This run uses the IHP SG13G2 PDK with a modified .lib file. The gates' delay, capacitance and power values were changed, so the results differ from those of the original IHP SG13G2. The other PDK files (.lef, .gds, wire RC) are unchanged.

File: config.mk
export PLATFORM = ihp-sg13g2
export DESIGN_NAME = rr_mux_arbiter_flat
export DESIGN_NICKNAME = d
export VERILOG_FILES = /design/src/rtl/rr_mux_arbiter_if.sv /design/src/rtl/rr_mux_arbiter.sv /design/src/flat_wrapper.sv
export SDC_FILE = /design/constraint.sdc
export NUM_CORES = 1
export LEC_CHECK = 0
export CAP_MARGIN = 20
export CELL_PAD_IN_SITES_DETAIL_PLACEMENT = 1
export CELL_PAD_IN_SITES_GLOBAL_PLACEMENT = 1
export CORE_MARGIN = 20
export CORE_UTILIZATION = 30
export CTS_CLUSTER_DIAMETER = 150
export DETAILED_ROUTE_END_ITERATION = 12
export DONT_BUFFER_PORTS = 1
export GPL_TIMING_DRIVEN = 1
export LIB_FILES = /design/modified/sg13g2_stdcell_typ_1p20V_25C.lib
export PLACE_DENSITY_LB_ADDON = 0.12
export SYNTH_ARGS = -nofsm -noshare
export SYNTH_HDL_FRONTEND = slang
export SYNTH_SLANG_ARGS = --single-unit
File: constraint.sdc
create_clock -name clk -period 2.1 [get_ports clk]
set_input_delay 0.105 -clock clk [delete_from_list [all_inputs] [get_ports clk]]
set_output_delay 0.105 -clock clk [all_outputs]
set_load 0.1 [all_outputs]
File: src/rtl/rr_mux_arbiter_if.sv
// Purpose: bundles the request/data inputs, the mux select/grant outputs and
//          the valid/ready output port of rr_mux_arbiter.
// Ports (by modport):
//   slave  (arbiter side): in  req, in1..in4, out_ready
//                          out ack, c1, c2, gnt, out_valid, out, xfer_cnt
//   master (source/consumer side): the mirror of slave
interface rr_mux_arbiter_if #(
  parameter int WIDTH     = 2,
  parameter int CNT_WIDTH = 16
);
  logic [3:0]           req;
  logic [WIDTH-1:0]     in1;
  logic [WIDTH-1:0]     in2;
  logic [WIDTH-1:0]     in3;
  logic [WIDTH-1:0]     in4;
  logic [3:0]           ack;
  logic                 c1;
  logic                 c2;
  logic [3:0]           gnt;
  logic                 out_valid;
  logic                 out_ready;
  logic [WIDTH-1:0]     out;
  logic [CNT_WIDTH-1:0] xfer_cnt;

  modport slave (
    input  req, in1, in2, in3, in4, out_ready,
    output ack, c1, c2, gnt, out_valid, out, xfer_cnt
  );

  modport master (
    output req, in1, in2, in3, in4, out_ready,
    input  ack, c1, c2, gnt, out_valid, out, xfer_cnt
  );
endinterface

File: src/rtl/rr_mux_arbiter.sv
// Purpose: round-robin arbiter over four WIDTH-bit sources feeding a 4:1 mux.
//          Registers the chosen word and the mux select {c1,c2}, presents the
//          word on a valid/ready port and counts accepted transfers.
// Ports:
//   clk  in  single clock, rising edge
//   rst  in  synchronous, active-high reset
//   bus  rr_mux_arbiter_if.slave: req/in1..in4/out_ready in,
//        ack (combinational), c1/c2/gnt/out_valid/out/xfer_cnt out (registered)
module rr_mux_arbiter #(
  parameter int WIDTH     = 2,
  parameter int CNT_WIDTH = 16
) (
  input  logic            clk,
  input  logic            rst,
  rr_mux_arbiter_if.slave bus
);

  logic [1:0]           ptr;
  logic [1:0]           idx;
  logic [1:0]           cand;
  logic                 found;
  logic                 load;
  logic                 xfer;
  logic [WIDTH-1:0]     sel_data;

  logic [1:0]           sel_q;
  logic [3:0]           gnt_q;
  logic                 valid_q;
  logic [WIDTH-1:0]     out_q;
  logic [CNT_WIDTH-1:0] cnt_q;

  // The output register can take a new word when it is empty or being drained.
  assign load = (!valid_q || bus.out_ready) && (|bus.req) && !rst;
  assign xfer = valid_q && bus.out_ready;

  // First set request at or after ptr, ascending modulo 4.
  always_comb begin
    idx   = ptr;
    cand  = '0;
    found = 1'b0;
    for (int k = 0; k < 4; k++) begin
      cand = ptr + 2'(k);
      if (!found && bus.req[cand]) begin
        idx   = cand;
        found = 1'b1;
      end
    end
  end

  always_comb begin
    sel_data = bus.in1;
    case (idx)
      2'd0:    sel_data = bus.in1;
      2'd1:    sel_data = bus.in2;
      2'd2:    sel_data = bus.in3;
      default: sel_data = bus.in4;
    endcase
  end

  always_ff @(posedge clk) begin
    if (rst) begin
      ptr     <= '0;
      sel_q   <= '0;
      gnt_q   <= '0;
      valid_q <= 1'b0;
      out_q   <= '0;
      cnt_q   <= '0;
    end else begin
      if (xfer) cnt_q <= cnt_q + 1'b1;
      if (load) begin
        out_q   <= sel_data;
        sel_q   <= idx;
        gnt_q   <= 4'b0001 << idx;
        valid_q <= 1'b1;
        ptr     <= idx + 2'd1;
      end else if (bus.out_ready) begin
        // Drained with nothing pending: select and data keep their last values.
        valid_q <= 1'b0;
      end
    end
  end

  assign bus.ack       = load ? (4'b0001 << idx) : 4'b0000;
  assign bus.c1        = sel_q[1];
  assign bus.c2        = sel_q[0];
  assign bus.gnt       = gnt_q;
  assign bus.out_valid = valid_q;
  assign bus.out       = out_q;
  assign bus.xfer_cnt  = cnt_q;

endmodule

File: src/flat_wrapper.sv
// flat-port wrapper written by rule: the top's interface ports become plain ports
module rr_mux_arbiter_flat 
#(
  parameter int WIDTH     = 2,
  parameter int CNT_WIDTH = 16
)
  (clk, rst, bus_req, bus_in1, bus_in2, bus_in3, bus_in4, bus_out_ready, bus_ack, bus_c1, bus_c2, bus_gnt, bus_out_valid, bus_out, bus_xfer_cnt);
  rr_mux_arbiter_if #(.WIDTH(WIDTH), .CNT_WIDTH(CNT_WIDTH)) bus_i ();
  input  logic clk;
  input  logic rst;
  input wire logic [$bits(bus_i.req)-1:0] bus_req;
  input wire logic [$bits(bus_i.in1)-1:0] bus_in1;
  input wire logic [$bits(bus_i.in2)-1:0] bus_in2;
  input wire logic [$bits(bus_i.in3)-1:0] bus_in3;
  input wire logic [$bits(bus_i.in4)-1:0] bus_in4;
  input wire logic [$bits(bus_i.out_ready)-1:0] bus_out_ready;
  output wire logic [$bits(bus_i.ack)-1:0] bus_ack;
  output wire logic [$bits(bus_i.c1)-1:0] bus_c1;
  output wire logic [$bits(bus_i.c2)-1:0] bus_c2;
  output wire logic [$bits(bus_i.gnt)-1:0] bus_gnt;
  output wire logic [$bits(bus_i.out_valid)-1:0] bus_out_valid;
  output wire logic [$bits(bus_i.out)-1:0] bus_out;
  output wire logic [$bits(bus_i.xfer_cnt)-1:0] bus_xfer_cnt;
  assign bus_i.req = bus_req;
  assign bus_i.in1 = bus_in1;
  assign bus_i.in2 = bus_in2;
  assign bus_i.in3 = bus_in3;
  assign bus_i.in4 = bus_in4;
  assign bus_i.out_ready = bus_out_ready;
  assign bus_ack = bus_i.ack;
  assign bus_c1 = bus_i.c1;
  assign bus_c2 = bus_i.c2;
  assign bus_gnt = bus_i.gnt;
  assign bus_out_valid = bus_i.out_valid;
  assign bus_out = bus_i.out;
  assign bus_xfer_cnt = bus_i.xfer_cnt;
  rr_mux_arbiter #(.WIDTH(WIDTH), .CNT_WIDTH(CNT_WIDTH)) u_core (.clk(clk), .rst(rst), .bus(bus_i));
endmodule
File: ihp-sg13g2_excerpts/config.mk
# From ihp-sg13g2/config.mk (excerpt)
# A value set with ?= is a default, which the design's own settings replace.
export DONT_USE_CELLS += \
sg13g2_lgcp_1 \
sg13g2_sighold \
sg13g2_slgcp_1 \
sg13g2_dfrbp_2
export CORE_MARGIN ?= 17.5
export PLACE_DENSITY ?= 0.65
export MIN_ROUTING_LAYER    ?= Metal2
export MAX_ROUTING_LAYER    ?= Metal5
File: ihp-sg13g2_excerpts/tech.lef
# From ihp-sg13g2/lef/sg13g2_tech.lef (excerpt)
LAYER Metal1
  TYPE ROUTING ;
  DIRECTION HORIZONTAL ;
  PITCH 0.42 ;
  WIDTH 0.16 ;
END Metal1
LAYER Metal2
  TYPE ROUTING ;
  DIRECTION VERTICAL ;
  PITCH 0.48 ;
  WIDTH 0.20 ;
END Metal2
LAYER Metal3
  TYPE ROUTING ;
  DIRECTION HORIZONTAL ;
  PITCH 0.42 ;
  WIDTH 0.20 ;
END Metal3
LAYER Metal4
  TYPE ROUTING ;
  DIRECTION VERTICAL ;
  PITCH 0.48 ;
  WIDTH 0.20 ;
END Metal4
LAYER Metal5
  TYPE ROUTING ;
  DIRECTION HORIZONTAL ;
  PITCH 0.42 ;
  WIDTH 0.20 ;
END Metal5
# From ihp-sg13g2/lef/sg13g2_stdcell.lef (excerpt)
SITE CoreSite
  CLASS CORE ;
  SIZE 0.48 BY 3.78 ;
END CoreSite
File: ihp-sg13g2_excerpts/setRC.tcl
# From ihp-sg13g2/setRC.tcl (excerpt)
# Resistance in kohm and capacitance in pF, per um of wire. Final timing uses extracted values instead.
set_layer_rc -layer Metal2 -resistance 2.53519E-03 -capacitance 1.69121E-04
set_layer_rc -layer Metal3 -resistance 1.54329E-03 -capacitance 1.82832E-04
set_layer_rc -layer Metal4 -resistance 6.31424E-04 -capacitance 1.66454E-04
set_layer_rc -layer Metal5 -resistance 6.84051E-04 -capacitance 8.57431E-05
set_wire_rc -signal -resistance 2.07259E-03 -capacitance 1.73072E-04
set_wire_rc -clock -resistance 2.48603E-03 -capacitance 1.44812E-04
File: ihp-sg13g2_excerpts/modified/cells.lib
/* modified .lib: these are not the original PDK's values */
/* An excerpt, not the whole library; the values are the modified ones that the flow read. Cells:
   for some kinds of gate, the type with the most instances after synthesis of run 1. Some cells of
   the worst setup path after synthesis of run 1 are included. Delay tables are given for some arcs
   of that path, cut to the rows and columns near its slews and loads. Where several tables fit an
   arc's edges, the slowest sets its delay; tables that set no delay on this path are left out.
   Further tables are examples, with their first few index points only. Everything else is left out.
   */
/* /design/modified/sg13g2_stdcell_typ_1p20V_25C.lib (modified) */
library (sg13g2_stdcell_typ_1p20V_25C) {
  delay_model : table_lookup;
  capacitive_load_unit (1,pf);
  leakage_power_unit : "1pW";
  time_unit : "1ns";
  voltage_unit : "1V";
  nom_voltage : 1.2;
  power_lut_template (POWER_7x7ds1) {
    variable_1 : input_transition_time;
    variable_2 : total_output_net_capacitance;
  }
  lu_table_template (TIMING_DELAY_7x7ds1) {
    variable_1 : input_net_transition;
    variable_2 : total_output_net_capacitance;
  }
  power_lut_template (passive_POWER_7x1ds1) {
    variable_1 : input_transition_time;
  }
  cell (sg13g2_a21oi_1) {
    area : 9.072;
    cell_leakage_power : 207.203;
    pin (Y) {
      direction : "output";
      function : "!((A1*A2)+B1)";
      timing () {
        related_pin : "A1";
        timing_sense : negative_unate;
        timing_type : combinational;
        cell_rise (TIMING_DELAY_7x7ds1) {
          index_1 ("0.0186, 0.0966, 0.174");
          index_2 ("0.001, 0.0234, 0.039");
          values ( \
            "0.0586378, 0.223379, 0.33592", \
            "0.0908097, 0.263952, 0.377024", \
            "0.108421, 0.298065, 0.412575" \
          );
        }
      }
    }
    pin (A1) {
      direction : "input";
      capacitance : 0.00313448;
      rise_capacitance : 0.00310536;
      fall_capacitance : 0.0031636;
    }
    pin (A2) {
      direction : "input";
      capacitance : 0.00317147;
      rise_capacitance : 0.00321965;
      fall_capacitance : 0.00312329;
    }
    pin (B1) {
      direction : "input";
      capacitance : 0.00299342;
      rise_capacitance : 0.00306675;
      fall_capacitance : 0.0029201;
    }
  }
  cell (sg13g2_and2_1) {
    area : 9.072;
    cell_leakage_power : 288.981;
    pin (X) {
      direction : "output";
      function : "(A*B)";
    }
    pin (A) {
      direction : "input";
      capacitance : 0.00236458;
      rise_capacitance : 0.00236626;
      fall_capacitance : 0.00236289;
    }
    pin (B) {
      direction : "input";
      capacitance : 0.00235859;
      rise_capacitance : 0.00240823;
      fall_capacitance : 0.00230895;
    }
  }
  cell (sg13g2_and4_1) {
    area : 14.5152;
    pin (X) {
      direction : "output";
      function : "(A*B*C*D)";
      timing () {
        related_pin : "C";
        timing_sense : positive_unate;
        timing_type : combinational;
        cell_rise (TIMING_DELAY_7x7ds1) {
          index_1 ("0.174, 0.3294, 0.6408");
          index_2 ("0.001, 0.0234");
          values ( \
            "0.239374, 0.348575", \
            "0.283195, 0.39647", \
            "0.348554, 0.468927" \
          );
        }
      }
    }
    pin (A) {
      direction : "input";
      capacitance : 0.00220389;
      rise_capacitance : 0.00219145;
      fall_capacitance : 0.00221632;
    }
    pin (B) {
      direction : "input";
      capacitance : 0.00232108;
      rise_capacitance : 0.00235314;
      fall_capacitance : 0.00228902;
    }
    pin (C) {
      direction : "input";
      capacitance : 0.00231681;
      rise_capacitance : 0.00235752;
      fall_capacitance : 0.00227609;
    }
    pin (D) {
      direction : "input";
      capacitance : 0.00232421;
      rise_capacitance : 0.0023737;
      fall_capacitance : 0.00227471;
    }
  }
  cell (sg13g2_buf_1) {
    area : 7.2576;
    cell_leakage_power : 230.563;
    pin (X) {
      direction : "output";
      function : "A";
    }
    pin (A) {
      direction : "input";
      capacitance : 0.00244446;
      rise_capacitance : 0.00247615;
      fall_capacitance : 0.00241277;
    }
  }
  cell (sg13g2_buf_4) {
    area : 14.5152;
    pin (X) {
      direction : "output";
      function : "A";
      timing () {
        related_pin : "A";
        timing_sense : positive_unate;
        timing_type : combinational;
        cell_rise (TIMING_DELAY_7x7ds1) {
          index_1 ("0.0186, 0.0966");
          index_2 ("0.001, 0.0936, 0.156");
          values ( \
            "0.077949, 0.161119, 0.209543", \
            "0.123818, 0.208289, 0.256462" \
          );
        }
      }
    }
    pin (A) {
      direction : "input";
      capacitance : 0.00399832;
      rise_capacitance : 0.00416794;
      fall_capacitance : 0.00382872;
    }
  }
  cell (sg13g2_dfrbpq_1) {
    area : 48.9888;
    cell_leakage_power : 566.673;
    pin (Q) {
      direction : "output";
      function : "IQ";
      timing () {
        related_pin : "CLK";
        timing_sense : non_unate;
        timing_type : rising_edge;
        cell_rise (TIMING_DELAY_7x7ds1) {
          index_1 ("0.0186, 0.0966");
          index_2 ("0.0648, 0.108, 0.18");
          values ( \
            "0.468071, 0.634235, 0.911091", \
            "0.520758, 0.687031, 0.964064" \
          );
        }
      }
    }
    pin (CLK) {
      direction : "input";
      capacitance : 0.00324053;
      rise_capacitance : 0.00347414;
      fall_capacitance : 0.00296797;
      internal_power () {
        rise_power (passive_POWER_7x1ds1) {
          index_1 ("0.0186, 0.0966, 0.174");
          values ( \
            "0.00883744, 0.0085284, 0.00854952" \
          );
        }
      }
    }
    pin (D) {
      direction : "input";
      capacitance : 0.00166096;
      rise_capacitance : 0.00164915;
      fall_capacitance : 0.00167277;
    }
    pin (RESET_B) {
      direction : "input";
      capacitance : 0.00595139;
      rise_capacitance : 0.00596301;
      fall_capacitance : 0.0059417;
    }
    ff (IQ,IQN) {
      clear : "RESET_B'";
      clocked_on : "CLK";
      next_state : "D";
    }
  }
  cell (sg13g2_inv_1) {
    area : 5.4432;
    cell_leakage_power : 74.9738;
    pin (Y) {
      direction : "output";
      function : "!(A)";
      timing () {
        related_pin : "A";
        timing_sense : negative_unate;
        timing_type : combinational;
        cell_rise (TIMING_DELAY_7x7ds1) {
          index_1 ("0.0186, 0.0966, 0.174");
          index_2 ("0.001, 0.0234");
          values ( \
            "0.0238551, 0.0984804", \
            "0.0462067, 0.14776", \
            "0.0573728, 0.186795" \
          );
        }
      }
    }
    pin (A) {
      direction : "input";
      capacitance : 0.00349829;
      rise_capacitance : 0.00356142;
      fall_capacitance : 0.00343517;
    }
  }
  cell (sg13g2_mux2_1) {
    area : 18.144;
    cell_leakage_power : 497.605;
    pin (X) {
      direction : "output";
      function : "(!S*A0)+(S*A1)";
      timing () {
        related_pin : "A0";
        timing_sense : positive_unate;
        timing_type : combinational;
        cell_rise (TIMING_DELAY_7x7ds1) {
          index_1 ("0.0186, 0.0966, 0.174");
          index_2 ("0.001, 0.0234, 0.039");
          values ( \
            "0.103424, 0.195873, 0.253983", \
            "0.149915, 0.242799, 0.301036", \
            "0.181552, 0.275605, 0.334029" \
          );
        }
      }
    }
    pin (A0) {
      direction : "input";
      capacitance : 0.00322544;
      rise_capacitance : 0.00327469;
      fall_capacitance : 0.00317617;
    }
    pin (A1) {
      direction : "input";
      capacitance : 0.00334615;
      rise_capacitance : 0.0033952;
      fall_capacitance : 0.00329709;
    }
    pin (S) {
      direction : "input";
      capacitance : 0.00585836;
      rise_capacitance : 0.00591204;
      fall_capacitance : 0.00580467;
    }
  }
  cell (sg13g2_nand2_1) {
    area : 7.2576;
    cell_leakage_power : 144.617;
    pin (Y) {
      direction : "output";
      function : "!(A*B)";
    }
    pin (A) {
      direction : "input";
      capacitance : 0.00320338;
      rise_capacitance : 0.00324968;
      fall_capacitance : 0.00315708;
    }
    pin (B) {
      direction : "input";
      capacitance : 0.00330571;
      rise_capacitance : 0.00343659;
      fall_capacitance : 0.00317482;
    }
  }
  cell (sg13g2_nand4_1) {
    area : 10.8864;
    pin (Y) {
      direction : "output";
      function : "!(A*B*C*D)";
      timing () {
        related_pin : "D";
        timing_sense : negative_unate;
        timing_type : combinational;
        cell_fall (TIMING_DELAY_7x7ds1) {
          index_1 ("0.0186, 0.0966");
          index_2 ("0.001, 0.0234, 0.039");
          values ( \
            "0.135219, 0.425251, 0.625006", \
            "0.177334, 0.472676, 0.673019" \
          );
        }
      }
    }
    pin (A) {
      direction : "input";
      capacitance : 0.00318684;
      rise_capacitance : 0.00322174;
      fall_capacitance : 0.00315193;
    }
    pin (B) {
      direction : "input";
      capacitance : 0.00334148;
      rise_capacitance : 0.00344875;
      fall_capacitance : 0.0032342;
    }
    pin (C) {
      direction : "input";
      capacitance : 0.00336227;
      rise_capacitance : 0.00348365;
      fall_capacitance : 0.00324089;
    }
    pin (D) {
      direction : "input";
      capacitance : 0.00332927;
      rise_capacitance : 0.00346461;
      fall_capacitance : 0.00319394;
    }
  }
  cell (sg13g2_nor2_1) {
    area : 7.2576;
    cell_leakage_power : 90.3866;
    pin (Y) {
      direction : "output";
      function : "!(A+B)";
      timing () {
        related_pin : "B";
        timing_sense : negative_unate;
        timing_type : combinational;
        cell_fall (TIMING_DELAY_7x7ds1) {
          index_1 ("0.174, 0.3294, 0.6408");
          index_2 ("0.001, 0.0234");
          values ( \
            "0.0469075, 0.132575", \
            "0.0592275, 0.176781", \
            "0.0750984, 0.241475" \
          );
        }
      }
      internal_power () {
        related_pin : "B";
        rise_power (POWER_7x7ds1) {
          index_1 ("0.0186, 0.0966");
          index_2 ("0.001, 0.0234, 0.039");
          values ( \
            "0.00145998, 0.00173305, 0.00173469", \
            "0.00140546, 0.0015675, 0.00159072" \
          );
        }
      }
    }
    pin (A) {
      direction : "input";
      capacitance : 0.00334475;
      rise_capacitance : 0.0033134;
      fall_capacitance : 0.0033761;
    }
    pin (B) {
      direction : "input";
      capacitance : 0.00321097;
      rise_capacitance : 0.00329205;
      fall_capacitance : 0.00312987;
    }
  }
  cell (sg13g2_o21ai_1) {
    area : 9.072;
    cell_leakage_power : 155.767;
    pin (Y) {
      direction : "output";
      function : "!((A1+A2)*B1)";
      timing () {
        related_pin : "A1";
        timing_sense : negative_unate;
        timing_type : combinational;
        cell_rise (TIMING_DELAY_7x7ds1) {
          index_1 ("0.0186, 0.0966");
          index_2 ("0.001, 0.0234, 0.039");
          values ( \
            "0.0681783, 0.2281, 0.337604", \
            "0.0972553, 0.261153, 0.370945" \
          );
        }
      }
    }
    pin (A1) {
      direction : "input";
      capacitance : 0.00330412;
      rise_capacitance : 0.0033949;
      fall_capacitance : 0.00321334;
    }
    pin (A2) {
      direction : "input";
      capacitance : 0.00327379;
      rise_capacitance : 0.00345699;
      fall_capacitance : 0.00309059;
    }
    pin (B1) {
      direction : "input";
      capacitance : 0.00314544;
      rise_capacitance : 0.00323363;
      fall_capacitance : 0.00305725;
    }
  }
  cell (sg13g2_or3_1) {
    area : 12.7008;
    cell_leakage_power : 204.831;
    pin (X) {
      direction : "output";
      function : "(A+B+C)";
      timing () {
        related_pin : "A";
        timing_sense : positive_unate;
        timing_type : combinational;
        cell_rise (TIMING_DELAY_7x7ds1) {
          index_1 ("0.0186, 0.0966");
          index_2 ("0.001, 0.0234, 0.039");
          values ( \
            "0.0981257, 0.200939, 0.267379", \
            "0.160272, 0.263685, 0.330063" \
          );
        }
      }
    }
    pin (A) {
      direction : "input";
      capacitance : 0.00282771;
      rise_capacitance : 0.00283924;
      fall_capacitance : 0.00281619;
    }
    pin (B) {
      direction : "input";
      capacitance : 0.00275512;
      rise_capacitance : 0.00279517;
      fall_capacitance : 0.00271506;
    }
    pin (C) {
      direction : "input";
      capacitance : 0.00261936;
      rise_capacitance : 0.00272434;
      fall_capacitance : 0.00251439;
    }
  }
  cell (sg13g2_tiehi) {
    area : 7.2576;
    cell_leakage_power : 83.0345;
    pin (L_HI) {
      direction : "output";
      function : "1";
    }
  }
  cell (sg13g2_xnor2_1) {
    area : 14.5152;
    cell_leakage_power : 214.244;
    pin (Y) {
      direction : "output";
      function : "!(A^B)";
      timing () {
        related_pin : "B";
        timing_sense : positive_unate;
        timing_type : combinational;
        when : "A";
        cell_rise (TIMING_DELAY_7x7ds1) {
          index_1 ("0.0966, 0.174, 0.3294");
          index_2 ("0.001, 0.0234");
          values ( \
            "0.147487, 0.247933", \
            "0.178868, 0.280629", \
            "0.223195, 0.328626" \
          );
        }
      }
      internal_power () {
        related_pin : "B";
        rise_power (POWER_7x7ds1) {
          index_1 ("0.0186, 0.0966");
          index_2 ("0.001, 0.0234, 0.039");
          values ( \
            "0.00668191, 0.00665414, 0.00650255", \
            "0.00639867, 0.0065311, 0.00649892" \
          );
        }
      }
    }
    pin (A) {
      direction : "input";
      capacitance : 0.00567801;
      rise_capacitance : 0.00571153;
      fall_capacitance : 0.00564449;
    }
    pin (B) {
      direction : "input";
      capacitance : 0.00513919;
      rise_capacitance : 0.00516071;
      fall_capacitance : 0.00511768;
    }
  }
}
Results with the modified .lib:
Word-level counts from Yosys, hierarchy flattened
Cells that the tools add are included.
{ "totals": {"regBits": 27, "output_inout_bits": 29} }
{ "op_classes": {"addsub": 5, "n_lt_le_gt_ge": 4, "eq_ne": 2, "shifts": 1, "muxes": 18, "reduce_logical": 15} }
{ "ops": {"columns": ["operator", "count"], "rows": [
  ["adder 16 x 1 -> 16 bit (second input constant)", 1],
  ["less-than comparator 2 x 3 -> 1 bit (second input constant)", 4],
  ["2-to-1 mux 1 bit", 9],
  ["binary-select mux 1 bit (select 2 bit)", 4],
  ["logical AND 1 bit", 6],
  ["2-to-1 mux 2 bit", 3],
  ["one-hot mux 2 bit (3 select lines)", 1],
  ["logical NOT 1 bit", 5],
  ["adder 2 x 1 -> 2 bit (second input constant)", 2],
  ["adder 2 bit (second input constant)", 2],
  ["2-to-1 mux 4 bit", 1],
  ["OR reduction 4 bit", 1],
  ["left shift 1 x 2 -> 4 bit (first input constant)", 1],
  ["== test 2 x 1 -> 1 bit (second input constant)", 1],
  ["== test 2 bit (second input constant)", 1],
  ["logical NOT 2 bit", 1],
  ["nonzero test 2 bit", 1],
  ["logical OR 1 bit", 1]
]} }

Logic depth before layout (Yosys ltp)
Gate-level depths: netlist of run 1.
{ "depth": {"depth_word": 14, "ltp_mapped": 6, "depth_no_buf": 5} }

Worst setup path before layout of run 1
No wires, ideal clock.
{ "synth_timing": {"path_kind": "reg-to-reg", "from": "register u_core.valid_q (netlist: u_core.bus.out_valid)", "to": "register u_core.cnt_q[13] (netlist: u_core.bus.xfer_cnt[13])", "setup_ns": 0.172, "t_arrival_ns": 2.037, "required_time_ns": 1.928, "slack_ns": -0.109, "path_stages_with_launch": 7, "path_buffers": 1, "synth_period_minus_slack_ns": 2.209, "cell_sequence": "dfrbpq_1 -> and4_1 -> buf_4 -> nand4_1 -> nor4_1 -> xnor2_1 -> nor2_1"} }
{ "synth_via": {"elab_chain_cells": 1} }
{ "synth_rtl": {"columns": ["item", "line_no", "text"], "rows": [
  ["from (decl)", "rr_mux_arbiter.sv:28", "logic valid_q;"],
  ["from (signal assigned)", "rr_mux_arbiter.sv:65", "valid_q <= 1'b0;"],
  ["from (signal assigned)", "rr_mux_arbiter.sv:74", "valid_q <= 1'b1;"],
  ["from (signal assigned)", "rr_mux_arbiter.sv:78", "valid_q <= 1'b0;"],
  ["logical AND 1 bit", "rr_mux_arbiter.sv:34", "assign xfer = valid_q && bus.out_ready;"],
  ["to (signal assigned)", "rr_mux_arbiter.sv:69", "if (xfer) cnt_q <= cnt_q + 1'b1;"],
  ["to (decl)", "rr_mux_arbiter.sv:30", "logic [CNT_WIDTH-1:0] cnt_q;"]
]} }
No other way between the ends.
A chain may end at the register's enable or synchronous reset.

Worst setup path in the final report of run 1
{ "layout_timing": {"from": "register u_core.ptr[0]", "to": "output bus_ack[0]"} }
{ "layout_via": {"elab_chain_cells": 14, "word_cells_on_any_way": 25, "classes_between": "3 x add/sub; 1 x shift; 15 x mux; 6 x reduce/logical"} }
{ "layout_rtl": {"columns": ["item", "line_no", "text"], "rows": [
  ["from (decl)", "rr_mux_arbiter.sv:18", "logic [1:0] ptr;"],
  ["from (signal assigned)", "rr_mux_arbiter.sv:75", "ptr <= idx + 2'd1;"],
  ["branches (longest 11 deep; another with adder 2 x 1 -> 2 bit)", null, null],
  ["2-to-1 mux 2 bit *", "rr_mux_arbiter.sv:43", "if (!found && bus.req[cand]) begin"],
  ["left shift 1 x 2 -> 4 bit *", "rr_mux_arbiter.sv:83", "assign bus.ack = load ? (4'b0001 << idx) : 4'b0000;"],
  ["2-to-1 mux 4 bit *", "rr_mux_arbiter.sv:83", null],
  ["to (decl)", "flat_wrapper.sv:17", "output wire logic [$bits(bus_i.ack)-1:0] bus_ack;"]
]} }
Mark *: on every way between the ends. The select of a mux whose other input is x is not followed.

Use of the excerpt's cells after synthesis of run 1
{ "synth_cell_usage": {"columns": ["cell", "count", "total_area_um2"], "rows": [
  ["dfrbpq_1", 27, 1322.7],
  ["nor2_1", 23, 166.9],
  ["inv_1", 15, 81.6],
  ["nand2_1", 12, 87.1],
  ["a21oi_1", 11, 99.8],
  ["xnor2_1", 10, 145.2],
  ["buf_1", 7, 50.8],
  ["and2_1", 5, 45.4],
  ["o21ai_1", 5, 45.4],
  ["nand4_1", 4, 43.5],
  ["and4_1", 3, 43.5],
  ["or3_1", 3, 38.1],
  ["mux2_1", 2, 36.3],
  ["buf_4", 1, 14.5],
  ["tiehi", 1, 7.3],
  ["other types (9)", 39, 430.0],
  ["all cells", 168, 2658.1]
]} }

Cell delays on the worst setup path before layout of run 1
No wires, ideal clock.
{ "synth_path_start": {"path_kind": "reg-to-reg", "launch_clk_at_ns": 0.0000} }
{ "synth_arcs": {"columns": ["cell", "pins", "edges", "in_slew_ns", "load_cap_pF", "arc_delay_ns"], "rows": [
  ["dfrbpq_1", "CLK -> Q", "rise -> rise", 0.0000, 0.1116, 0.6354],
  ["and4_1", "C -> X", "rise -> rise", 0.6348, 0.0042, 0.3643],
  ["buf_4", "A -> X", "rise -> rise", 0.0774, 0.0179, 0.1279],
  ["nand4_1", "D -> Y", "rise -> fall", 0.0411, 0.0234, 0.4393],
  ["nor4_1", "B -> Y", "fall -> rise", 0.6333, 0.0052, 0.2292],
  ["xnor2_1", "B -> Y", "rise -> rise", 0.1776, 0.0033, 0.1903],
  ["nor2_1", "B -> Y", "rise -> fall", 0.1869, 0.0017, 0.0506]
]} }
{ "synth_capture": {"t_arrival_ns": 2.0370, "required_time_ns": 1.9283, "slack_ns": -0.1088} }

Results with the modified .lib:
==> flow_metrics.py, run 1 <==
metrics = {
    "logic_synthesis": {
        "ys_warn_count": 1,
        "ys_ff_latch": 27,
        "synthTopCellsByArea": "dfrbpq_1 (50%), nor2_1 (6.3%), xnor2_1 (5.5%)",
        "synth_top_area_share_pct": 49.8,
        "syn_avg_cell_area_sq_um": 15.8,
        "synth.most_common_cell": "dfrbpq_1",
        "synth_top_area_cell": "dfrbpq_1",
        "synthCells": 168,
        "synth.distinct_cells": 24,
        "synthTopCellsByCount": "dfrbpq_1 (27), nor2_1 (23), inv_1 (15), nand2_1 (12), a21oi_1 (11)",
        "ys_seq_area_share_pct": 49.8,
        "syn-cell-area_sq_mm": 0.00266,
        "synth_ff_type": "dfrbpq_1",
    },
    "hold_path": {
        "min_to": "u_core.bus.out_valid$_SDFFE_PP0P_",
        "whs_path_depth": 3,
        "worstHoldStart": "bus_out_ready",
        "hp-class": "in2reg",
    },
    "critical_path": {
        "regToRegSetupSlack_ns": 0.38,
        "r2r_start": "u_core.ptr[0]$_SDFFE_PP0P_",
        "startpoint_type": "register",
        "cp_slowest_cell": "dfrbpq_1",
        "crit_type": "reg2out",
        "crit_buf_inv": 2,
        "cp_top_family": "simple AND/OR/NAND/NOR gates",
        "cp-end-kind": "output port",
        "rr_endpoint": "u_core.bus.out[0]$_SDFFE_PP0P_",
        "cp_common_cell": "nand2b_2",
        "cp_cell_sequence": "nand2b_2 -> and4_1 -> nand2b_2 -> or3_1 -> inv_1 -> buf_2",
        "path_max_fanout": 5,
        "cpPeakStageDelay_ns": 0.32,
        "required_ns": 2.00,
        "arrival_ns": 1.83,
        "rr_worst_depth": 6,
    },
    "sta": {
        "setup_viol": 0,
        "fin_crit_ns": 1.93,
        "fmaxAchievable_mhz": 517,
        "whs_ns": 0.0479,
        "slew_viol_final": 0,
        "drv_fanout": 0,
        "grt_setup_unrepaired": "false",
        "slew_headroom_pct": 78.5,
        "worstMarginPinSlew_ns": 0.538,
        "tns_ns": 0,
        "fin_skew_ns": 0.00706,
        "final.period_utilization_pct": 92.1,
        "finalHoldViolations": 0,
    },
    "power_and_ir_drop": {
        "leakage_nw": 455,
        "seq_power_share_pct": 56.4,
        "p_comb_share_pct": 22.4,
        "swShare_pct": 31.1,
        "ir_drop_v": 0.00511,
        "p_clk_share_pct": 21.2,
        "power_switching_mw": 0.330,
        "p_int_mw": 0.731,
        "p_per_area_mw_per_mm2": 332,
    },
    "final_layout": {
        "postLayoutCellArea_sq_mm": 0.00319,
        "finish.utilization_pct": 37.6,
        "area_delta_synth_final_pct": 20.1,
        "fin_nets": 246,
        "drive_gt1_share_pct": 6.03,
        "diodes": 0,
        "stdcell_count": 232,
    },
    "die": {
        "tap_cells": 0,
        "start_util_pct": 31.3,
        "pin_count": 44,
        "fp-row-count": 24,
        "dieArea_sq_mm": 0.0180,
        "core_sq_mm": 0.00849,
        "die_w_microns": 134,
        "chipHeight_microns": 134,
    },
    "route": {
        "vias_per_cell": 5.34,
        "drc": 0,
        "drt_iter0_markers": 34,
        "dr.pass1.iters": 4,
        "num_vias": 1240,
        "postRouteAntennaNets": 0,
        "wl_per_cell_microns": 24.9,
        "finalWirelength_mm": 5.78,
    },
    "place": {
        "dp.cells": 219,
        "place_area_sq_mm": 0.00304,
        "hpwlAfterDp_mm": 4.52,
        "portBuffers": 0,
        "globalplace.congestion": 0.524,
    },
    "global_route": {
        "grt_pass1_wl_mm": 8.90,
        "overflow": 0,
        "first_global_vias": 1386,
        "grt.total_usage_pct": 4.55,
        "antenna_found_initial": 0,
        "grt_max_degree": 22,
    },
    "run_status": {
        "status": "completed",
    },
    "cts": {
        "cts_buffers": 5,
        "clock_latency_ns": 0.23,
        "root_buffer": "buf_4",
        "cts.sinks": 27,
        "cts_max_level": 2,
        "clockBufferDepth": 2,
        "cts.clk_slew.worst_paths_ns": 0.07,
        "cts_tree": "built",
    },
    "job": {
        "max_cap_viol_count": 0,
    },
}
## per-layer routing
metal / vias to the layer above / routed length, microns / track usage (%)
Metal1: 680 / - / -
Metal2: 558 / 3240 / 11.7
Metal3: 2 / 2540 / 7.13
Metal4: 0 / 4 / 0
Metal5: - / 0 / 0
## cells by family (layout without fill, tap and decap cells)
family	Yosys count	after routing	share of synthesized area, %
and+or+nand+nor	77	77	25.6
xor gates and xnor gates	17	17	9.28
buffers and inverters	23	61	5.53
AOI/OAI and AO/OA	21	21	8.19
DFF	27	27	49.8
other	1	27	0.273
muxes	2	2	1.37
## area by class of cell
type,instances,area (sq um)
clock buffer,7,87.1
fill,631,5300
timing repair buffer,38,303
inverter,15,81.6
multi-input combinational,117,1190
clock inverter,1,5.44
sequential,27,1330
tie,27,196
## per-stage QoR
stage                     total power [mW]  setup WS [ns]
final                                 1.06          0.165
after global routing                  1.11        0.00107
after CTS                             1.08         0.0614
after detailed placement             0.841          0.358
after global placement               0.836          0.427
after floorplan                      0.798         0.0419
## cell usage in the layout, fill, tap and decap left out, types with 5 or more instances in the layout
cell      netlist  routed
a221oi_1        5       5
buf_4           1       7
a21oi_1        11      11
and2_1          5       5
o21ai_1         5       5
nand3_1         6       6
nand2b_1        7       5
buf_1           7      35
tiehi           1      27
xor2_1          7       7
dfrbpq_1       27      24
inv_1          15      16
nand2_1        12      12
nor2_1         23      23
xnor2_1        10      10
nor2b_1         5       5
## worst max path at each step
| stage | start | end | slack, ns | cells past startpoint |
|---|---|---|---|---|
| 2_1_floorplan | u_core.bus.xfer_cnt[2]$_SDFFE_PP0P_ | u_core.bus.xfer_cnt[13]$_SDFFE_PP0P_ | 0.04 | 4 |
| 3_3_place_gp | u_core.ptr[0]$_SDFFE_PP0P_ | bus_ack[0] | 0.43 | 6 |
| 3_5_place_dp | u_core.ptr[0]$_SDFFE_PP0P_ | bus_ack[0] | 0.36 | 6 |
| 4_1_cts | u_core.ptr[0]$_SDFFE_PP0P_ | bus_ack[0] | 0.06 | 6 |
| 5_1_grt | u_core.ptr[0]$_SDFFE_PP0P_ | bus_ack[1] | 0.001 | 7 |
| 6_report | u_core.ptr[0]$_SDFFE_PP0P_ | bus_ack[0] | 0.17 | 6 |
## power groups by stage
stage	sequential, mW	combinational (mW)	clock [mW]
after floorplan	0.685	0.113	0
after detailed placement	0.609	0.232	0
after global routing	0.599	0.256	0.259
after global placement	0.607	0.229	0
after CTS	0.598	0.238	0.240
final	0.598	0.238	0.225
## sequential cells by signal, indices dropped and copies added, names as in the netlist
signal,flops
u_core.ptr,2
u_core.bus.xfer_cnt,16
u_core.sel_q,2
u_core.bus.out_valid,1
u_core.bus.gnt,4
u_core.bus.out,2
## what timing repair did
item,in CTS,in global routing
endpoints found under the hold margin,21,0
gates resized for setup,0,2
hold buffers,1,0
setup buffers,0,1
endpoints found under the setup margin,0,4
## worst min-delay path: stages
cell	delay, ns
nor2b_1	0.04
nor2b_1	0.06
nor2_1	0.03
Power figures use the tool's default switching activity.
==> run 2: changes to the inputs <==
--- a/config.mk
+++ b/config.mk
@@ -10,12 +10,14 @@
 export CELL_PAD_IN_SITES_GLOBAL_PLACEMENT = 1
 export CORE_MARGIN = 20
 export CORE_UTILIZATION = 30
+export CTS_BUF_LIST = sg13g2_buf_4 sg13g2_buf_8
 export CTS_CLUSTER_DIAMETER = 150
 export DETAILED_ROUTE_END_ITERATION = 12
 export DONT_BUFFER_PORTS = 1
 export GPL_TIMING_DRIVEN = 1
 export LIB_FILES = /design/modified/sg13g2_stdcell_typ_1p20V_25C.lib
 export PLACE_DENSITY_LB_ADDON = 0.12
+export SLEW_MARGIN = 40
 export SYNTH_ARGS = -nofsm -noshare
 export SYNTH_HDL_FRONTEND = slang
 export SYNTH_SLANG_ARGS = --single-unit
Results with the modified .lib:
==> run 2 against run 1 <==
Utilization about the same. Power decreased by 0.38%. First-iteration DRC count grew 5.9%. Register-to-register slack hardly changed. Hold slack improved by 0.0015 ns. Largest power group unchanged. Highest routed layer unchanged.
==> flow_metrics.py, run 2 (synthesis gave the netlist of run 1 again) <==
metrics = {
    "run_status": {
        "status": "completed",
    },
    "critical_path": {
        "arrival_ns": 1.83,
        "r2r_start": "u_core.ptr[0]$_SDFFE_PP0P_",
        "path_max_fanout": 5,
        "startpoint_type": "register",
        "rr_endpoint": "u_core.bus.out[0]$_SDFFE_PP0P_",
        "cp_cell_sequence": "nand2b_2 -> and4_1 -> nand2b_2 -> or3_1 -> inv_1 -> buf_2",
        "regToRegSetupSlack_ns": 0.38,
        "cpPeakStageDelay_ns": 0.32,
        "required_ns": 2.00,
        "cp_slowest_cell": "dfrbpq_1",
        "crit_type": "reg2out",
        "cp-end-kind": "output port",
        "rr_worst_depth": 6,
        "cp_common_cell": "nand2b_2",
    },
    "sta": {
        "slew_headroom_pct": 78.5,
        "worstMarginPinSlew_ns": 0.538,
        "fin_skew_ns": 0.00803,
        "finalHoldViolations": 0,
        "final.period_utilization_pct": 92.1,
        "fmaxAchievable_mhz": 517,
        "fin_crit_ns": 1.93,
        "grt_setup_unrepaired": "false",
        "setup_viol": 0,
        "slew_viol_final": 0,
        "drv_fanout": 0,
        "tns_ns": 0,
    },
    "cts": {
        "cts.clk_slew.worst_paths_ns": 0.07,
        "cts_tree": "built",
        "cts_buffers": 5,
        "clock_latency_ns": 0.23,
        "cts.sinks": 27,
        "root_buffer": "buf_4",
        "clockBufferDepth": 2,
        "cts_max_level": 2,
    },
    "die": {
        "tap_cells": 0,
        "chipHeight_microns": 134,
        "start_util_pct": 31.3,
        "dieArea_sq_mm": 0.0180,
        "fp-row-count": 24,
        "core_sq_mm": 0.00849,
        "pin_count": 44,
        "die_w_microns": 134,
    },
    "route": {
        "metal2_length_mm": 3.25,
        "num_vias": 1232,
        "postRouteAntennaNets": 0,
        "drc": 0,
        "dr_wl_metal3_mm": 2.54,
        "drt_iter0_markers": 36,
        "finalWirelength_mm": 5.79,
        "dr_wl_metal4_microns": 4,
        "vias_per_cell": 5.29,
        "dr.pass1.iters": 4,
        "wl_per_cell_microns": 24.9,
    },
    "place": {
        "hpwlAfterDp_mm": 4.52,
        "portBuffers": 0,
        "globalplace.congestion": 0.524,
    },
    "final_layout": {
        "diodes": 0,
        "drive_gt1_share_pct": 6.01,
        "finish.utilization_pct": 37.6,
        "mostFrequentLayoutCells": "buf_1 (34), tiehi (27), dfrbpq_1 (24)",
        "largest_register_ffs": 16,
        "fin_nets": 247,
        "area_delta_synth_final_pct": 20.3,
        "fill_cells": 632,
        "layout_commonest_cell": "buf_1",
    },
    "global_route": {
        "grt_max_degree": 22,
        "grt_pass1_wl_mm": 8.91,
        "grt.total_usage_pct": 4.55,
        "first_global_vias": 1388,
        "overflow": 0,
        "antenna_found_initial": 0,
    },
    "hold_path": {
        "worstHoldStart": "bus_out_ready",
        "hp-class": "in2reg",
        "whs_path_depth": 3,
        "min_to": "u_core.bus.out_valid$_SDFFE_PP0P_",
    },
    "power_and_ir_drop": {
        "ir_drop_v": 0.00208,
        "p_per_area_mw_per_mm2": 331,
        "leakage_nw": 454,
    },
    "job": {
        "max_cap_viol_count": 0,
    },
}
-- run 2: cell count changes in the layout (fill, tap and decap cells not counted) --
cell,change
inv_1,+2
buf_1,-1
-- run 2: worst max-delay path: cells and delay by family, from the launching register on --
family                 cells  cell delay, ns
buffers and inverters      2            0.29
and+or+nand+nor            4            0.98
DFF                        1            0.32
-- run 2: worst max-delay path by stage --
stage	startpoint	to	cells after the start
CTS	u_core.ptr[0]$_SDFFE_PP0P_	bus_ack[0]	6
global placement	u_core.ptr[0]$_SDFFE_PP0P_	bus_ack[0]	6
global route	u_core.ptr[0]$_SDFFE_PP0P_	bus_ack[3]	7
detailed placement	u_core.ptr[0]$_SDFFE_PP0P_	bus_ack[0]	6
floorplan	u_core.bus.xfer_cnt[2]$_SDFFE_PP0P_	u_core.bus.xfer_cnt[13]$_SDFFE_PP0P_	4
finish	u_core.ptr[0]$_SDFFE_PP0P_	bus_ack[0]	6
-- run 2: metal layers --
metal / global-route usage, % / share of wire [%] / vias up
Metal4: 0 / 0.069 / 0
Metal2: 11.6 / 56 / 549
Metal1: - / - / 681
Metal5: 0 / 0 / -
Metal3: 7.15 / 44 / 2
-- run 2: per-stage QoR --
step	power [mW]	instance area [sq um]	std cells	setup WS, ns	hold slack [ns]
after floorplan	0.798	2850	194	0.0419	0.254
after global placement	0.836	3040	219	0.427	0.184
after detailed placement	0.841	3040	219	0.358	0.191
after CTS	1.07	3150	228	0.0598	0.0428
after global routing	1.11	3200	233	0.0176	0.0431
final	1.06	3200	233	0.166	0.0494
-- run 2: final cells by class --
| class | instances | area [sq um] | area share (%) |
|---|---|---|---|
| Clock buffer | 5 | 72.6 | 2.27 |
| Clock inverter | 3 | 16.3 | 0.511 |
| Sequential cell | 27 | 1330 | 41.5 |
| Tie cell | 27 | 196 | 6.13 |
| Inverter | 15 | 81.6 | 2.55 |
| Multi-Input combinational cell | 117 | 1190 | 37.3 |
| Timing Repair Buffer | 39 | 310 | 9.70 |
-- run 2: report_power, final --
part           internal [mW]  switching (mW)  total [mW]
logic                 0.0516           0.187       0.239
clock network         0.0884           0.132       0.220
registers              0.584          0.0142       0.598
total                  0.724           0.333        1.06
-- run 2: what timing repair did --
action / in CTS / in global routing
endpoints found under the setup margin: 0 / 4
resized for setup: 0 / 2
setup buffers: 0 / 2
hold buffers: 1 / 0
endpoints found under the hold margin: 21 / 0
==> run 3: changes to the inputs <==
--- a/config.mk
+++ b/config.mk
@@ -8,6 +8,7 @@
 export CAP_MARGIN = 20
 export CELL_PAD_IN_SITES_DETAIL_PLACEMENT = 1
 export CELL_PAD_IN_SITES_GLOBAL_PLACEMENT = 1
+export CORE_ASPECT_RATIO = 0.6
 export CORE_MARGIN = 20
 export CORE_UTILIZATION = 30
 export CTS_BUF_LIST = sg13g2_buf_4 sg13g2_buf_8
Results with the modified .lib:
==> run 3 against run 2 <==
First-iteration DRC count rose by 14%. Clock power fell by 2%. Power rose by 1.2%. Largest cell class unchanged.
==> flow_metrics.py, run 3 (synthesis gave the netlist of run 1 again) <==
metrics = {
    "sta": {
        "finalHoldViolations": 0,
        "fin_crit_ns": 1.88,
        "fin_skew_ns": 0.00793,
        "setup_viol": 0,
        "slew_headroom_pct": 79.3,
        "tns_ns": 0,
        "fmaxAchievable_mhz": 533,
        "final.period_utilization_pct": 89.3,
        "drv_fanout": 0,
        "slew_viol_final": 0,
        "worst_slack_ns": 0.224,
        "grt_setup_unrepaired": "false",
        "whs_ns": 0.0457,
        "worstMarginPinSlew_ns": 0.520,
    },
    "final_layout": {
        "fin_nets": 250,
        "finish.utilization_pct": 39.2,
        "area_delta_synth_final_pct": 21.3,
        "diodes": 0,
        "postLayoutCellArea_sq_mm": 0.00322,
        "mostFrequentLayoutCells": "buf_1 (36), tiehi (27), nor2_1 (23)",
        "stdcell_count": 236,
        "drive_gt1_share_pct": 7.20,
        "layout_commonest_cell": "buf_1",
        "largest_register_ffs": 16,
    },
    "global_route": {
        "antenna_found_initial": 0,
        "overflow": 0,
        "grt_pass1_wl_mm": 9.43,
        "grt.total_usage_pct": 4.65,
        "grt_max_degree": 22,
        "first_global_vias": 1372,
    },
    "power_and_ir_drop": {
        "leakage_nw": 434,
        "p_per_area_mw_per_mm2": 332,
        "power.total_mw": 1.07,
        "ir_drop_v": 0.00317,
    },
    "route": {
        "wl_per_cell_microns": 25.5,
        "drc": 0,
        "postRouteAntennaNets": 0,
        "num_vias": 1238,
        "dr.pass1.iters": 4,
        "finalWirelength_mm": 6.02,
        "drt_iter0_markers": 41,
        "vias_per_cell": 5.25,
    },
    "cts": {
        "clockBufferDepth": 2,
        "cts_tree": "built",
        "cts_max_level": 2,
        "clock_latency_ns": 0.23,
        "cts.clk_slew.worst_paths_ns": 0.06,
        "cts_buffers": 5,
        "root_buffer": "buf_4",
        "cts.sinks": 27,
    },
    "die": {
        "tap_cells": 0,
        "die_w_microns": 162,
        "fp-row-count": 18,
        "chipHeight_microns": 113,
        "core_sq_mm": 0.00823,
        "pin_count": 44,
        "dieArea_sq_mm": 0.0182,
        "start_util_pct": 32.3,
    },
    "job": {
        "max_cap_viol_count": 0,
    },
    "place": {
        "dp_slack_ns": 0.256,
        "place_area_sq_mm": 0.00303,
        "hpwlAfterDp_mm": 4.81,
        "globalplace.congestion": 0.521,
        "dp.cells": 219,
        "portBuffers": 0,
    },
    "critical_path": {
        "cp_slowest_cell": "dfrbpq_2",
        "startpoint_type": "register",
        "cp_cell_sequence": "or3_1 -> and4_1 -> nand2b_1 -> or3_1 -> inv_1 -> buf_2",
        "cpPeakStageDelay_ns": 0.31,
        "arrival_ns": 1.77,
        "path_max_fanout": 7,
        "required_ns": 2.00,
        "regToRegSetupSlack_ns": 0.39,
        "cp-end-kind": "output port",
        "crit_type": "reg2out",
        "cp_common_cell": "or3_1",
    },
    "run_status": {
        "status": "completed",
    },
    "hold_path": {
        "hp-class": "in2reg",
    },
}
run 3: cell types whose count changed in the layout (fill, tap and decap cells not counted):
cell	before	now
a21oi_1	11	10
dfrbpq_2	3	5
a21oi_2	0	1
nand2b_2	2	1
buf_2	2	3
nand2b_1	5	6
dfrbpq_1	24	22
buf_1	34	36
run 3: worst paths after layout:
kind / cells after the start / end / from
max: 6 / bus_ack[0] / u_core.ptr[1]$_SDFFE_PP0P_
max reg2reg: 7 / u_core.bus.out[1]$_SDFFE_PP0P_ / u_core.ptr[0]$_SDFFE_PP0P_
min reg2reg: 2 / u_core.sel_q[0]$_SDFFE_PP0P_ / u_core.sel_q[0]$_SDFFE_PP0P_
min: 3 / u_core.bus.out_valid$_SDFFE_PP0P_ / bus_out_ready
run 3: per-layer routing:
layer   wire, microns  vias to the layer above  track usage, %
Metal5              0                        -               0
Metal1              -                      688               -
Metal2           3250                      546            11.6
Metal4             18                        0               0
Metal3           2750                        4            7.51
run 3: layout make-up:
type | instances | area (sq um)
Tie cell | 27 | 196
Clock inverter | 3 | 16.3
Timing Repair Buffer | 42 | 334
Multi-Input combinational cell | 117 | 1190
Fill cell | 597 | 5010
Sequential cell | 27 | 1330
Clock buffer | 5 | 72.6
Inverter | 15 | 81.6
run 3: timing repair:
item                                    in CTS  in global routing
pin swaps                                    0                  1
hold buffers                                 1                  0
endpoints found under the setup margin       1                  4
resized for setup                            0                  7
endpoints found under the hold margin       21                  0
setup buffers                                3                  2
run 3: report_power, final:
part	switching, mW	internal, mW	total (mW)
registers	0.0149	0.586	0.601
clock network	0.128	0.0883	0.216
logic	0.198	0.0562	0.254
run 3: critical path, delay by kind of cell (launching register included):
family	cells	cell delay, ns
DFF	1	0.31
and+or+nand+nor	4	0.93
buffers and inverters	2	0.32
